`src/rtl/multibyte_add_seq_pkg.sv`:
```
// Shared constants for the byte-serial wide adder: controller state encoding and slice width.
package multibyte_add_seq_pkg;

    localparam int BYTE_W = 8;

    typedef enum logic [1:0] {
        ST_IDLE = 2'd0,
        ST_RUN  = 2'd1,
        ST_DONE = 2'd2
    } state_e;

endpackage

```
`src/rtl/multibyte_add_seq_hybridadder8.sv`:
```
// 8-bit hybrid adder slice: two 4-bit carry-lookahead groups with the group carry rippled between them.
module hybridadder8_struct
    import multibyte_add_seq_pkg::*;
(
    input  logic [BYTE_W-1:0] a_i,
    input  logic [BYTE_W-1:0] b_i,
    input  logic              c_i,
    output logic [BYTE_W-1:0] s_o,
    output logic              c_o
);

    logic [BYTE_W-1:0] p;
    logic [BYTE_W-1:0] g;
    logic [BYTE_W:0]   c;

    assign p    = a_i ^ b_i;
    assign g    = a_i & b_i;
    assign c[0] = c_i;

    for (genvar k = 0; k < BYTE_W / 4; k++) begin : g_cla
        localparam int B = 4 * k;
        // Every carry in a group looks back only to the group carry-in c[B].
        assign c[B+1] = g[B] | (p[B] & c[B]);
        assign c[B+2] = g[B+1] | (p[B+1] & g[B]) | (p[B+1] & p[B] & c[B]);
        assign c[B+3] = g[B+2] | (p[B+2] & g[B+1]) | (p[B+2] & p[B+1] & g[B])
                      | (p[B+2] & p[B+1] & p[B] & c[B]);
        assign c[B+4] = g[B+3] | (p[B+3] & g[B+2]) | (p[B+3] & p[B+2] & g[B+1])
                      | (p[B+3] & p[B+2] & p[B+1] & g[B])
                      | (p[B+3] & p[B+2] & p[B+1] & p[B] & c[B]);
    end

    assign s_o = p ^ c[BYTE_W-1:0];
    assign c_o = c[BYTE_W];

endmodule

```
`src/rtl/multibyte_add_seq.sv`:
```
// Byte-serial W-bit adder reusing one 8-bit slice over NBYTES cycles, LSB byte first.
// Define MULTIBYTE_SUB_EN to add the Sub port (A-B via inverted B and forced carry-in).
module multibyte_add_seq
    import multibyte_add_seq_pkg::*;
#(
    parameter int NBYTES = 4
) (
    input  logic                     clk,
    input  logic                     rst,
    input  logic                     start,
    input  logic [BYTE_W*NBYTES-1:0] Xi,
    input  logic [BYTE_W*NBYTES-1:0] Yi,
    input  logic                     C0,
`ifdef MULTIBYTE_SUB_EN
    input  logic                     Sub,
`endif
    output logic                     busy,
    output logic                     done,
    output logic [BYTE_W*NBYTES-1:0] Si,
    output logic                     Cout,
    output logic                     Ovf
);

    localparam int W  = BYTE_W * NBYTES;
    localparam int IW = $clog2(NBYTES);
    localparam logic [IW-1:0] LAST_IDX = IW'(NBYTES - 1);

    state_e          state_q;
    logic [IW-1:0]   idx_q;
    logic            carry_q;
    logic [W-1:0]    a_q;
    logic [W-1:0]    b_q;
    logic            sub_q;
    logic [W-1:0]    si_q;
    logic            cout_q;
    logic            ovf_q;
    logic            busy_q;
    logic            done_q;

    logic              sub_in;
    logic [BYTE_W-1:0] a_byte;
    logic [BYTE_W-1:0] b_byte;
    logic [BYTE_W-1:0] s_byte;
    logic              c_slice;
    logic              b_msb_eff;

`ifdef MULTIBYTE_SUB_EN
    assign sub_in = Sub;
`else
    assign sub_in = 1'b0;
`endif

    assign a_byte    = a_q[idx_q*BYTE_W +: BYTE_W];
    assign b_byte    = b_q[idx_q*BYTE_W +: BYTE_W] ^ {BYTE_W{sub_q}};
    assign b_msb_eff = b_q[W-1] ^ sub_q;

    hybridadder8_struct u_slice (
        .a_i (a_byte),
        .b_i (b_byte),
        .c_i (carry_q),
        .s_o (s_byte),
        .c_o (c_slice)
    );

    // NOTE: the operand store is reset along with the control state so an aborted
    // operation leaves nothing behind; all state here updates with <= only.
    always_ff @(posedge clk or posedge rst) begin
        if (rst) begin
            state_q <= ST_IDLE;
            idx_q   <= '0;
            carry_q <= 1'b0;
            a_q     <= '0;
            b_q     <= '0;
            sub_q   <= 1'b0;
            si_q    <= '0;
            cout_q  <= 1'b0;
            ovf_q   <= 1'b0;
            busy_q  <= 1'b0;
            done_q  <= 1'b0;
        end else begin
            done_q <= 1'b0;
            case (state_q)
                ST_IDLE: begin
                    if (start) begin
                        a_q     <= Xi;
                        b_q     <= Yi;
                        sub_q   <= sub_in;
                        carry_q <= sub_in | C0;
                        idx_q   <= '0;
                        busy_q  <= 1'b1;
                        state_q <= ST_RUN;
                    end
                end
                ST_RUN: begin
                    si_q[idx_q*BYTE_W +: BYTE_W] <= s_byte;
                    carry_q <= c_slice;
                    if (idx_q == LAST_IDX) begin
                        // Index parks on the last byte so it never leaves 0..NBYTES-1.
                        cout_q  <= c_slice;
                        ovf_q   <= (a_q[W-1] == b_msb_eff) && (s_byte[BYTE_W-1] != a_q[W-1]);
                        done_q  <= 1'b1;
                        state_q <= ST_DONE;
                    end else begin
                        idx_q <= idx_q + 1'b1;
                    end
                end
                ST_DONE: begin
                    busy_q  <= 1'b0;
                    state_q <= ST_IDLE;
                end
                default: begin
                    busy_q  <= 1'b0;
                    state_q <= ST_IDLE;
                end
            endcase
        end
    end

    assign busy = busy_q;
    assign done = done_q;
    assign Si   = si_q;
    assign Cout = cout_q;
    assign Ovf  = ovf_q;

endmodule
```
`config.mk`:
```
export PLATFORM = asap7
export DESIGN_NAME = multibyte_add_seq
export DESIGN_NICKNAME = d
export VERILOG_FILES = /design/src/rtl/multibyte_add_seq_pkg.sv /design/src/rtl/multibyte_add_seq_hybridadder8.sv /design/src/rtl/multibyte_add_seq.sv
export SDC_FILE = /design/constraint.sdc
export NUM_CORES = 1
export LEC_CHECK = 0
export BUFFER_PORTS_ARGS = -buffer_cell BUFx2_ASAP7_75t_R
export CORE_MARGIN = 1.5
export CORE_UTILIZATION = 40
export CORNER = WC
export DETAILED_ROUTE_END_ITERATION = 10
export GPL_TIMING_DRIVEN = 0
export PLACE_DENSITY = 0.6
export SLEW_MARGIN = 20
export SYNTH_ARGS = -nofsm -noshare
export SYNTH_HDL_FRONTEND = slang
export SYNTH_SLANG_ARGS = --single-unit
export TNS_END_PERCENT = 50
```
`constraint.sdc`:
```
# times in ps, capacitances in fF
create_clock -name clk -period 810 [get_ports clk]
set_clock_uncertainty 5 [all_clocks]
set_input_delay 81 -clock clk [delete_from_list [all_inputs] [get_ports clk]]
set_output_delay 81 -clock clk [all_outputs]
set_load 5 [all_outputs]
```
* After elaboration in Yosys (flattened, before gate mapping)
Cells that the tools add are included.
** Cells by class
- Add/sub/neg operators :: 2
- Equal/unequal tests :: 7
- Shifts and indexed selects :: 4
- Mux-type cells :: 13
- Bitwise gates (word level) :: 56
- Reduce and logical (&&, ||, !) cells :: 9
** Operators by type and width (count)
- $shiftx A32 B6 Y8 :: 2
- $neg A5 Y34 :: 1
- $shift A8 B34 Y32 const A :: 1
- $shiftx A8 B34 Y32 :: 1
- $and A1 B1 Y1 :: 32
- $bwmux W32 :: 1
- $or A1 B1 Y1 :: 20
- $xor A8 B8 Y8 :: 2
- $reduce_and A2 Y1 :: 5
- $and A8 B8 Y8 :: 1
- $mux W2 :: 4
- $pmux W2 S2 :: 2
- $ne A2 B2 Y1 const B :: 3
- $mux W1 :: 4
- $pmux W1 S2 :: 2
- $reduce_and A3 Y1 :: 1
- $add A2 B1 Y2 const B :: 1
- $eq A2 B1 Y1 const B :: 1
- $eq A2 B2 Y1 const B :: 1
- $logic_not A2 Y1 :: 1
- $reduce_bool A2 Y1 :: 1
- $eq A1 B1 Y1 :: 1
- $logic_and A1 B1 Y1 :: 1
- $ne A1 B1 Y1 :: 1
- $not A1 Y1 :: 1
** Storage, ports and cells
- Bits in registers :: 105

* Depth between registers and ports, before layout
Gate-level depths: netlist (run 1).
- Depth after elaboration :: 12
- Depth in mapped cells :: 15

* Hierarchy
From an unflattened synthesis (run 1), not the netlist that was laid out.
** Unflattened totals
- Cells, all modules :: 541
- Area, all modules :: 80.598 sq um
** By module, submodules not included
- multibyte_add_seq :: times used 1, cells each 505, area an instance 76.108 sq um, seq. area each 39.803 sq um
- hybridadder8_struct :: times used 1, cells each 36, area an instance 4.491 sq um, seq. area each 0.000 sq um

* Least setup slack after synthesis (run 1)
OpenSTA, ideal clock, no wires.
- Kind :: reg-to-reg
- Start :: reg idx_q[1]
- End :: reg si_q[4] (netlist: Si[4])
- Data arrival time :: 699.8 ps
- Required time :: 770.0 ps
- Setup slack :: 70.2 ps
- Stages on the path, launching flop included :: 15
- Path buffers :: 3
- Clock period less this slack :: 739.8 ps
- Path through :: DFFASRHQNx1 > BUFx12f > BUFx3 > BUFx2 > AND2x2 > AO21x1 > OA21x2 > FAx1 > INVx1 > AO32x1 > AND3x1 > OA21x2 > FAx1 > AND3x1 > AO21x1
** Between the ends
- Word-level cells in the longest chain between the ends :: 12
- Elaborated cells between the ends (all ways) :: 50
- Those cells by class :: add/sub (1); shift (4); mux (1); bitwise (44)
** RTL lines
- start: declaration :: RTL line multibyte_add_seq.sv:29 : logic [IW-1:0] idx_q;
- start signal: assignment :: RTL line multibyte_add_seq.sv:104 : idx_q <= idx_q + 1'b1;
- $shiftx A32 B6 Y8 (on tied branches) :: RTL line multibyte_add_seq.sv:53, multibyte_add_seq.sv:54
- $xor A8 B8 Y8 / $and A8 B8 Y8 (equally long branches) :: RTL line multibyte_add_seq_hybridadder8.sv:16, multibyte_add_seq_hybridadder8.sv:17
- $and A1 B1 Y1 (on tied branches) :: RTL line multibyte_add_seq_hybridadder8.sv:27, multibyte_add_seq_hybridadder8.sv:28, multibyte_add_seq_hybridadder8.sv:29
- $or A1 B1 Y1, or another cell as far along (2 in series) :: RTL line multibyte_add_seq_hybridadder8.sv:27 : assign c[B+4] = g[B+3] | (p[B+3] & g[B+2]) | (p[B+3] & p[B+2] & g[B+1])
- $or A1 B1 Y1 / $and A1 B1 Y1 (equally long branches) :: RTL line multibyte_add_seq_hybridadder8.sv:28, multibyte_add_seq_hybridadder8.sv:29
- $or A1 B1 Y1 :: RTL line multibyte_add_seq_hybridadder8.sv:29 : | (p[B+3] & p[B+2] & p[B+1] & p[B] & c[B]);
- $and A1 B1 Y1 (on tied branches) :: RTL line multibyte_add_seq_hybridadder8.sv:23, multibyte_add_seq_hybridadder8.sv:24, multibyte_add_seq_hybridadder8.sv:26
- $or A1 B1 Y1 (on tied branches) :: RTL line multibyte_add_seq_hybridadder8.sv:23, multibyte_add_seq_hybridadder8.sv:24, multibyte_add_seq_hybridadder8.sv:26
- $xor A8 B8 Y8 :: RTL line multibyte_add_seq_hybridadder8.sv:32 : assign s_o = p ^ c[BYTE_W-1:0];
- $shiftx A8 B34 Y32 :: RTL line multibyte_add_seq.sv:95 : si_q[idx_q*BYTE_W +: BYTE_W] <= s_byte;
- $bwmux W32 * :: RTL line multibyte_add_seq.sv:95
- end signal: indexed assignment :: RTL line multibyte_add_seq.sv:95
- end: declaration :: RTL line multibyte_add_seq.sv:34 : logic [W-1:0] si_q;
Every way passes the cells marked *; elsewhere a longest branch is shown, timed or not.
A chain may end at the register's enable or synchronous reset.

* Worst setup path after layout (run 1)
Ends and elaborated chain as after synthesis.

==> impl_metrics.py, run 1 <==
metrics = {
    "setup_path": {
        "required_ps": 877,
        "launching_element_type_of_the_critical_path": "flip-flop",
        "timing.critical_path.to_type": "flip-flop",
        "worstRegToRegCells": 15,
        "startpoint": "idx_q[1]$_DFFE_PP0P_",
        "setup.worst_path.class": "reg2reg",
        "crit-reg2reg-launch": "idx_q[1]$_DFFE_PP0P_",
        "cp_max_fo": 19,
        "arrival_ps": 818,
    },
    "synthesis": {
        "ys_ff_latch": 105,
        "ys_seq_area_frac": 0.481,
        "postSynth.asyncResetShare": 1.00,
        "yosys_warn_count": 1,
        "synthesis.area_sq_um": 82.8,
        "postSynthAreaPerCell_sq_um": 0.154,
        "synthesis.instances": 538,
        "ys.flop_type": "DFFASRHQNx1_ASAP7_75t_R",
        "synthDistinctLibCells": 36,
    },
    "cts": {
        "ctsLongestPathBuffers": 2,
        "tritoncts": "done",
        "cts-resized-gates": 0,
        "cts-htree-levels": 3,
        "cts-buffers-inserted": 9,
        "cts_num_sinks": 105,
        "cts-root-buf": "BUFx4_ASAP7_75t_R",
        "cts.reportedPaths.clkPinSlew_ps": 45,
        "clk_latency_ps": 98,
    },
    "detailed_routing": {
        "post_drt_via_cell_ratio": 6.23,
        "drt_iter0_drc": 69,
        "wl_per_cell_um": 2.02,
        "ant_nets": 0,
        "detail_route.first_pass.iterations": 4,
        "drt_drc_violations_left": 0,
        "dr_total_vias": 5748,
        "drt_wl_total_mm": 1.86,
    },
    "grt": {
        "number_of_global_route_vias_before_repair": 5327,
        "gr-usage-all-layers": 0.0755,
        "grt_max_degree": 32,
        "first_pass_grt_wire_length_mm": 2.88,
        "gr-total-overflow": 0,
    },
    "floorplanning": {
        "coreArea_sq_um": 202,
        "die-height_um": 17.4,
        "row_count": 52,
        "chipWidth_um": 17.4,
        "io_pins": 104,
        "fp.dieArea_sq_um": 302,
        "start_util": 0.411,
    },
    "power": {
        "intPower_w": 0.000511,
        "netSwitchingFraction": 0.420,
        "total_power_w": 0.000883,
        "ir_drop_mv": 2.81,
        "seq_power_share": 0.292,
        "total_switching_power_w": 0.000371,
        "clock_power_share": 0.069,
        "pwr_dens_nw_per_um2": 8450,
        "share_comb_of_total_power": 0.639,
        "p_leak_nw": 928,
    },
    "hold_path": {
        "number_of_cells_on_the_worst_hold_path": 2,
        "holdCritStartpoint": "Xi[31]",
        "hold_class": "in2reg",
    },
    "cells_and_area": {
        "mostFrequentLayoutCells": "184 x BUFx2_ASAP7_75t_R, 105 x DFFASRHQNx1_ASAP7_75t_R, 105 x TIEHIx1_ASAP7_75t_R",
        "nFillCells": 1059,
        "final-seq-area_sq_um": 39.8,
        "num_antenna_cells": 0,
        "layout-area-overhead-vs-synth_pct": 26.2,
        "fin_nets": 887,
        "final_common_cell": "BUFx2_ASAP7_75t_R",
        "layout-drive-gt1-share": 0.485,
        "area_of_combinational_cells_with_multiple_inputs_sq_um": 37.3,
    },
    "sta": {
        "unrepaired_setup_endpoints_after_global_routing": "no",
        "finalWorstSetupSlack_ps": 58.9,
        "max_freq_mhz": 1330,
        "relSlewSlack": 0.317,
        "hold_violations": 0,
        "timing_max_transition_violations_final": 0,
        "post-route-min-period_ps": 751,
        "final-setup-viol-count": 0,
        "layout_worst_path_cycle_share": 0.927,
        "tightest_pin_transition_ps": 218,
    },
    "placed_design": {
        "io_buffer_count": 103,
        "gp_routability_congestion": 0.531,
        "dpl_worst_slack_ps": -70.5,
        "place.detailed.hpwl_mm": 1.46,
    },
    "job": {
        "maxCapViolCount": 0,
    },
    "status": {
        "run_status": "complete, no violations",
    },
}
==> cell type report <==
type,instances,share of cell area
clock buffers,11,0.0112
inverters,57,0.0246
well taps,104,0.0290
clock inverters,4,0.00335
multi-input cells,342,0.357
flip-flops and latches,105,0.381
plain buffers,32,0.0290
repair buffers,163,0.121
tie cells,105,0.0439
==> through the flow <==
stage                     std cells  hold slack [ps]  TNS (ps)  cell area (sq um)  utilization
after global routing            923            0.392         0                105        0.518
final                           923             7.23         0                105        0.518
after global placement          849             80.7      -197               97.9        0.485
after detailed placement        852             82.7      -204               98.9        0.490
after CTS                       873           0.0446         0                101        0.500
after floorplan                 642             74.6         0               87.4            -
==> power groups by stage <==
| stage | sequential [W] | combinational [W] | clock [W] |
|---|---|---|---|
| 3_5_place_dp | 0.000263 | 0.000557 | 0 |
| 3_3_place_gp | 0.000264 | 0.000553 | 0 |
| 2_1_floorplan | 0.000257 | 0.000464 | 0 |
| 4_1_cts | 0.000259 | 0.000565 | 0.0000623 |
| 5_1_grt | 0.000262 | 0.000594 | 0.0000655 |
| 6_report | 0.000258 | 0.000564 | 0.0000609 |
==> layer usage <==
layer / routed length (um) / track usage / share of wire
M2: 717 / 0.164 / 0.38
M3: 955 / 0.159 / 0.51
M4: 123 / 0.0217 / 0.066
M5: 67 / 0.0225 / 0.036
M6: 0 / 0 / 0
M7: 0 / 0 / 0
==> synth_stat cells (11+ instances only) <==
cell	count	area share
AND2x2_ASAP7_75t_R	32	0.034
AO211x2_ASAP7_75t_R	20	0.056
AO21x1_ASAP7_75t_R	16	0.017
BUFx2_ASAP7_75t_R	25	0.022
DFFASRHQNx1_ASAP7_75t_R	105	0.48
INVx1_ASAP7_75t_R	55	0.029
NAND2x1_ASAP7_75t_R	90	0.095
NOR2x1_ASAP7_75t_R	11	0.012
OA211x2_ASAP7_75t_R	11	0.015
OA21x2_ASAP7_75t_R	92	0.11
OR2x2_ASAP7_75t_R	14	0.015
==> critical path, stage by stage, from the launching register on <==
cell and delay [ps]:
DFFASRHQNx1_ASAP7_75t_R 109, BUFx12f_ASAP7_75t_R 39, BUFx3_ASAP7_75t_R 55, NAND2x1_ASAP7_75t_R 31, OA211x2_ASAP7_75t_R 60, INVx1_ASAP7_75t_R 14, OA21x2_ASAP7_75t_R 38, FAx1_ASAP7_75t_R 35
INVx1_ASAP7_75t_R 42, AO32x1_ASAP7_75t_R 51, AND3x1_ASAP7_75t_R 38, OA21x2_ASAP7_75t_R 36, FAx1_ASAP7_75t_R 57, BUFx3_ASAP7_75t_R 44, AND3x1_ASAP7_75t_R 38, AO21x1_ASAP7_75t_R 24
==> final timing paths <==
path | to | slack (ps)
worst max-delay path | Si[4]$_DFFE_PP0P_ | 59
worst min-delay path | a_q[31]$_DFFE_PP0P_ | 7
worst max register to register | Si[4]$_DFFE_PP0P_ | 59
worst min register to register | b_q[4]$_DFFE_PP0P_ | 80
max in group asynchronous | a_q[6]$_DFFE_PP0P_ | 681
min in group asynchronous | b_q[9]$_DFFE_PP0P_ | 14
==> logic make-up after synthesis <==
logic type      after synthesis  synth area share
compound gates              163             0.244
xor+xnor                      6            0.0116
fa+ha+maj                     6            0.0130
buf+inv                      90            0.0680
flops                       105             0.481
other cells                   1          0.000528
simple gates                167             0.182
==> registers in the layout, summed over array words and instances (netlist names) <==
| name | count |
|---|---|
| state_q | 2 |
| Si | 32 |
| done | 1 |
| a_q | 32 |
| Ovf | 1 |
| idx_q | 2 |
| b_q | 32 |
| Cout | 1 |
| busy | 1 |
| carry_q | 1 |
==> timing repair <==
item | in CTS | in global routing
endpoints found under the hold margin | 19 | 50
setup buffers | 1 | 1
setup endpoints to repair | 4 | 6
pin swaps | 1 | 0
hold buffers | 5 | 50
(Power assumes the default switching activity.)
==> run 2: changes to the inputs <==
Settings changed: PLACE_DENSITY 0.6 to 0.63.
Clock period 810 ps to 640 ps, I/O delays scaled along.
==> impl_metrics.py, run 2 (synthesis gave the netlist of run 1 again) <==
metrics = {
    "status": {
        "run_status": "complete, but fails checks",
        "violations": "setup timing",
    },
    "cts": {
        "clk_latency_ps": 101,
        "ctsLongestPathBuffers": 2,
        "cts_num_sinks": 105,
        "tritoncts": "done",
        "cts-root-buf": "BUFx4_ASAP7_75t_R",
        "cts.reportedPaths.clkPinSlew_ps": 49,
        "cts-buffers-inserted": 9,
        "cts-htree-levels": 3,
    },
    "detailed_routing": {
        "post_drt_via_cell_ratio": 6.31,
        "drt_iter0_drc": 83,
        "detail_route.first_pass.iterations": 3,
        "highest_routed_metal_layer": "M5",
        "wl_per_cell_um": 2.04,
        "detailroute.wirelength.m3_um": 982,
        "drt_wl_total_mm": 1.94,
        "drt_drc_violations_left": 0,
        "m4_wirelength_um": 132,
        "ant_nets": 0,
        "m2Wirelength_um": 753,
        "dr_total_vias": 5982,
    },
    "power": {
        "pwr_dens_nw_per_um2": 11000,
        "total_power_w": 0.00118,
        "p_leak_nw": 969,
        "ir_drop_mv": 4.29,
    },
    "floorplanning": {
        "chipWidth_um": 17.4,
        "row_count": 52,
        "start_util": 0.411,
        "die-height_um": 17.4,
        "fp.dieArea_sq_um": 302,
        "io_pins": 104,
        "coreArea_sq_um": 202,
    },
    "setup_path": {
        "launching_element_type_of_the_critical_path": "flip-flop",
        "crit-reg2reg-launch": "idx_q[1]$_DFFE_PP0P_",
        "setup.worst_path.class": "reg2reg",
        "worst_setup_slack_for_register_to_register_paths_ps": -47,
        "cp_slowest_stage_delay_ps": 116,
        "required_ps": 709,
        "crit_chain": "BUFx12, BUFx12f, AND2x4, AO21x1, OA21x2, FAx1, INVx1, AO32x1, AND3x1, OA21x2, FAx1, BUFx3, AND3x1, AO21x1",
        "cp_max_fo": 8,
        "critical_path_buf_inv_count": 4,
        "worstReg2RegEnd": "Si[4]$_DFFE_PP0P_",
        "timing.critical_path.max_delay_family": "compound AO/OA/AOI/OAI gates",
        "timing.critical_path.to_type": "flip-flop",
        "worstRegToRegCells": 14,
        "cp_slowest_cell": "DFFASRHQNx1_ASAP7_75t_R",
        "arrival_ps": 757,
    },
    "sta": {
        "layout_worst_path_cycle_share": 1.07,
        "post-route-min-period_ps": 687,
        "relSlewSlack": 0.432,
        "max_freq_mhz": 1460,
        "final-setup-viol-count": 23,
        "tightest_pin_transition_ps": 182,
        "timing_max_transition_violations_final": 0,
        "setup_tns_ps": -590,
        "hold_violations": 0,
        "finalWorstSetupSlack_ps": -47.2,
        "unrepaired_setup_endpoints_after_global_routing": "yes",
    },
    "cells_and_area": {
        "layout-drive-gt1-share": 0.500,
        "mostFrequentLayoutCells": "203 x BUFx2_ASAP7_75t_R, 105 x DFFASRHQNx1_ASAP7_75t_R, 105 x TIEHIx1_ASAP7_75t_R",
        "finalNonFillerCells": 948,
        "final-seq-area_sq_um": 39.8,
        "area_of_combinational_cells_with_multiple_inputs_sq_um": 37.5,
        "final_common_cell": "BUFx2_ASAP7_75t_R",
        "num_antenna_cells": 0,
        "layout-area-overhead-vs-synth_pct": 30.0,
        "final_design_area_no_fill_sq_um": 108,
        "fin_nets": 911,
        "nFillCells": 1097,
    },
    "hold_path": {
        "holdPathEnd": "b_q[17]$_DFFE_PP0P_",
        "number_of_cells_on_the_worst_hold_path": 4,
        "holdCritStartpoint": "Yi[17]",
        "hold_class": "in2reg",
    },
    "placed_design": {
        "post-place-cells": 852,
        "dpl_worst_slack_ps": -182,
        "placement.cell_area_sq_um": 99.3,
        "gp_routability_congestion": 0.554,
        "place.detailed.hpwl_mm": 1.46,
        "io_buffer_count": 103,
    },
    "grt": {
        "gr-total-overflow": 0,
        "first_pass_grt_wire_length_mm": 3.05,
        "gr-usage-all-layers": 0.0792,
        "number_of_global_route_vias_before_repair": 5921,
        "grt_max_degree": 32,
    },
    "job": {
        "maxCapViolCount": 0,
    },
}
run 2: cell types whose count changed in the layout (fill, tap and decap cells not counted):
| cell | before | now |
|---|---|---|
| BUFx12_ASAP7_75t_R | 0 | 1 |
| BUFx8_ASAP7_75t_R | 1 | 0 |
| BUFx2_ASAP7_75t_R | 184 | 203 |
| CKINVDCx6p67_ASAP7_75t_R | 0 | 1 |
| INVx5_ASAP7_75t_R | 2 | 0 |
| AND2x2_ASAP7_75t_R | 32 | 30 |
| BUFx10_ASAP7_75t_R | 0 | 2 |
| BUFx3_ASAP7_75t_R | 5 | 6 |
| BUFx6f_ASAP7_75t_R | 1 | 3 |
| AND2x4_ASAP7_75t_R | 3 | 5 |
| CKINVDCx5p33_ASAP7_75t_R | 0 | 2 |
run 2: worst max path at each step:
| stage | start | cells past startpoint | slack (ps) | endpoint |
|---|---|---|---|---|
| after global placement | idx_q[1]$_DFFE_PP0P_ | 14 | -179 | Si[4]$_DFFE_PP0P_ |
| after global routing | idx_q[1]$_DFFE_PP0P_ | 14 | -73 | Si[4]$_DFFE_PP0P_ |
| after floorplan | idx_q[1]$_DFFE_PP0P_ | 14 | -66 | Si[4]$_DFFE_PP0P_ |
| after CTS | idx_q[1]$_DFFE_PP0P_ | 14 | -59 | Si[4]$_DFFE_PP0P_ |
| final | idx_q[1]$_DFFE_PP0P_ | 14 | -47 | Si[4]$_DFFE_PP0P_ |
| after detailed placement | idx_q[1]$_DFFE_PP0P_ | 14 | -182 | Si[4]$_DFFE_PP0P_ |
run 2: routing by layer:
| metal | vias to the layer above | track usage |
|---|---|---|
| M1 | 2258 | - |
| M2 | 3355 | 0.175 |
| M3 | 307 | 0.166 |
| M4 | 62 | 0.0186 |
| M5 | 0 | 0.0248 |
| M6 | 0 | 0 |
| M7 | - | 0 |
run 2: per-stage QoR:
stage                util  hold WS (ps)
floorplan               -          66.0
global placement    0.487          78.7
detailed placement  0.492          80.6
CTS                 0.532          3.44
global route        0.534         0.590
finish              0.534          8.98
run 2: cell type report:
type,count,area share
Clock inverter,5,0.0106
Timing Repair Buffer,187,0.135
Inverter,57,0.0238
Buffer,32,0.0295
Sequential cell,105,0.370
Multi-Input combinational cell,342,0.348
Tie cell,105,0.0427
Tap cell,104,0.0282
Clock buffer,11,0.0123
run 2: report_power, final:
part	internal, W	switching, W	leakage (nW)
Clock	0.0000345	0.0000542	31.6
Sequential	0.000271	0.0000545	275
Combinational	0.000381	0.000383	662
run 2: tightest hold or removal path: stages:
cell and delay [ps]:
BUFx2_ASAP7_75t_R 23, BUFx2_ASAP7_75t_R 28, NOR2x1_ASAP7_75t_R 16, AOI21x1_ASAP7_75t_R 12
run 2: what timing repair did:
| item | CTS | global route |
|---|---|---|
| hold buffers | 66 | 3 |
| setup buffers | 11 | 1 |
| endpoints found under the setup margin | 31 | 23 |
| hold endpoints to repair | 88 | 3 |
| gates cloned | 0 | 0 |
| resized for setup | 2 | 0 |
| pin swaps | 8 | 5 |
==> run 3: changes to the inputs <==
Settings changed: REMOVE_ABC_BUFFERS set to 1, SKIP_LAST_GASP set to 1.
Clock period 640 ps to 565 ps, I/O delays scaled along.
==> impl_metrics.py, run 3 (synthesis gave the netlist of run 1 again) <==
metrics = {
    "status": {
        "run_status": "complete, but fails checks",
        "violations": "setup timing",
    },
    "detailed_routing": {
        "drt_drc_violations_left": 0,
        "post_drt_via_cell_ratio": 6.04,
        "detailroute.wirelength.m3_um": 780,
        "ant_nets": 0,
        "wl_per_cell_um": 1.72,
        "dr_total_vias": 5860,
        "m4_wirelength_um": 138,
        "drt_wl_total_mm": 1.67,
        "drt_iter0_drc": 114,
        "detail_route.first_pass.iterations": 4,
        "m2Wirelength_um": 696,
    },
    "hold_path": {
        "holdCritStartpoint": "Yi[11]",
        "number_of_cells_on_the_worst_hold_path": 3,
        "holdPathEnd": "b_q[11]$_DFFE_PP0P_",
        "hold_class": "in2reg",
    },
    "sta": {
        "timing.hold.ws_ps": 5.95,
        "layout_worst_path_cycle_share": 1.19,
        "max_freq_mhz": 1490,
        "finalWorstSetupSlack_ps": -107,
        "unrepaired_setup_endpoints_after_global_routing": "yes",
        "post-route-min-period_ps": 672,
        "relSlewSlack": 0.331,
        "setup_tns_ps": -2232,
        "hold_violations": 0,
        "tightest_pin_transition_ps": 214,
        "timing_max_transition_violations_final": 0,
        "final-setup-viol-count": 31,
    },
    "floorplanning": {
        "fp.dieArea_sq_um": 302,
        "die-height_um": 17.4,
        "chipWidth_um": 17.4,
        "start_util": 0.411,
        "row_count": 52,
        "io_pins": 104,
        "coreArea_sq_um": 202,
    },
    "cts": {
        "cts.reportedPaths.clkPinSlew_ps": 45,
        "cts-htree-levels": 3,
        "ctsLongestPathBuffers": 2,
        "cts_num_sinks": 105,
        "tritoncts": "done",
        "cts-root-buf": "BUFx4_ASAP7_75t_R",
        "clk_latency_ps": 98,
        "cts-buffers-inserted": 9,
    },
    "setup_path": {
        "worst_setup_slack_for_register_to_register_paths_ps": -107,
        "timing.critical_path.to_type": "flip-flop",
        "setup.worst_path.class": "reg2reg",
        "worstRegToRegCells": 14,
        "required_ps": 630,
        "launching_element_type_of_the_critical_path": "flip-flop",
        "worstReg2RegEnd": "Si[4]$_DFFE_PP0P_",
        "arrival_ps": 737,
        "cp_max_fo": 5,
        "crit-reg2reg-launch": "idx_q[1]$_DFFE_PP0P_",
    },
    "grt": {
        "number_of_global_route_vias_before_repair": 5574,
        "grt_max_degree": 33,
        "gr-usage-all-layers": 0.0674,
        "gr-total-overflow": 0,
        "first_pass_grt_wire_length_mm": 2.69,
    },
    "cells_and_area": {
        "num_antenna_cells": 0,
        "final_common_cell": "BUFx2_ASAP7_75t_R",
        "mostFrequentLayoutCells": "206 x BUFx2_ASAP7_75t_R, 105 x DFFASRHQNx1_ASAP7_75t_R, 105 x TIEHIx1_ASAP7_75t_R",
        "fin_util": 0.541,
        "fin_nets": 933,
        "layout-drive-gt1-share": 0.514,
        "layout-area-overhead-vs-synth_pct": 31.8,
    },
    "job": {
        "maxCapViolCount": 0,
    },
    "power": {
        "seq_power_share": 0.282,
        "p_leak_nw": 1000,
        "ir_drop_mv": 3.59,
        "total_switching_power_w": 0.000520,
        "clock_power_share": 0.072,
        "pwr_dens_nw_per_um2": 11900,
        "netSwitchingFraction": 0.399,
        "intPower_w": 0.000782,
        "share_comb_of_total_power": 0.646,
    },
    "placed_design": {
        "io_buffer_count": 103,
        "place.detailed.hpwl_mm": 1.25,
        "gp_routability_congestion": 0.531,
        "dpl_worst_slack_ps": -248,
    },
}
run 3: cell count changes in the layout (fill, tap and decap cells not counted), sizes merged:
| cell | before | now |
|---|---|---|
| BUF | 230 | 254 |
| CKINVDC | 3 | 0 |
| INV | 59 | 60 |
run 3: worst max-delay path, cell delays in order (launching register included):
cell and delay, ps:
DFFASRHQNx1_ASAP7_75t_R 108, BUFx3_ASAP7_75t_R 47, BUFx6f_ASAP7_75t_R 30, AND2x4_ASAP7_75t_R 27, AO21x1_ASAP7_75t_R 35, OA21x2_ASAP7_75t_R 41
FAx1_ASAP7_75t_R 37, INVx1_ASAP7_75t_R 39, AO32x1_ASAP7_75t_R 56, AND3x1_ASAP7_75t_R 28, OA21x2_ASAP7_75t_R 39, FAx1_ASAP7_75t_R 52
BUFx3_ASAP7_75t_R 39, AND3x1_ASAP7_75t_R 36, AO21x1_ASAP7_75t_R 23
run 3: power by group through the flow:
stage,sequential [W],clock [W],combinational (W)
floorplan,0.000380,0,0.000641
finish,0.000367,0.0000942,0.000842
global placement,0.000393,0,0.000749
global route,0.000373,0.000101,0.000885
detailed placement,0.000375,0,0.000781
CTS,0.000368,0.0000963,0.000845
run 3: stage by stage:
stage                     power (W)  area (sq um)  cells
final                       0.00130           109    970
after global routing        0.00136           109    970
after CTS                   0.00131           107    939
after floorplan             0.00102          84.3    609
after global placement      0.00114          94.8    816
after detailed placement    0.00116          99.3    848
run 3: layer usage:
layer | global-route usage | share of wire
M2 | 0.161 | 0.42
M6 | 0 | 0
M3 | 0.128 | 0.47
M5 | 0.0191 | 0.034
M7 | 0 | 0
M4 | 0.0237 | 0.083
run 3: how the worst max path moves through the flow:
stage | startpoint | cells past startpoint | end
after floorplan | state_q[1]$_DFFE_PP0P_ | 4 | b_q[17]$_DFFE_PP0P_
after global placement | idx_q[1]$_DFFE_PP0P_ | 11 | Si[4]$_DFFE_PP0P_
after detailed placement | idx_q[1]$_DFFE_PP0P_ | 12 | Si[4]$_DFFE_PP0P_
after CTS | idx_q[1]$_DFFE_PP0P_ | 14 | Si[4]$_DFFE_PP0P_
after global routing | idx_q[1]$_DFFE_PP0P_ | 14 | Si[4]$_DFFE_PP0P_
final | idx_q[1]$_DFFE_PP0P_ | 14 | Si[4]$_DFFE_PP0P_
run 3: what timing repair did:
item / CTS / global route
gates cloned: 0 / 0
endpoints found under the setup margin: 34 / 31
hold endpoints to repair: 83 / 30
pin swaps: 12 / 7
setup buffers: 9 / 1
resized for setup: 10 / 0
hold buffers: 66 / 30
run 3: cell type report:
class / instances / area (sq um)
Clock buffer: 13 / 1.44
Tap cell: 104 / 3.03
Timing Repair Buffer: 241 / 20.0
Sequential cell: 105 / 39.8
Inverter: 57 / 2.62
Fill cell: 1055 / 92.5
Multi-Input combinational cell: 342 / 37.4
Tie cell: 105 / 4.59
Clock inverter: 3 / 0.277
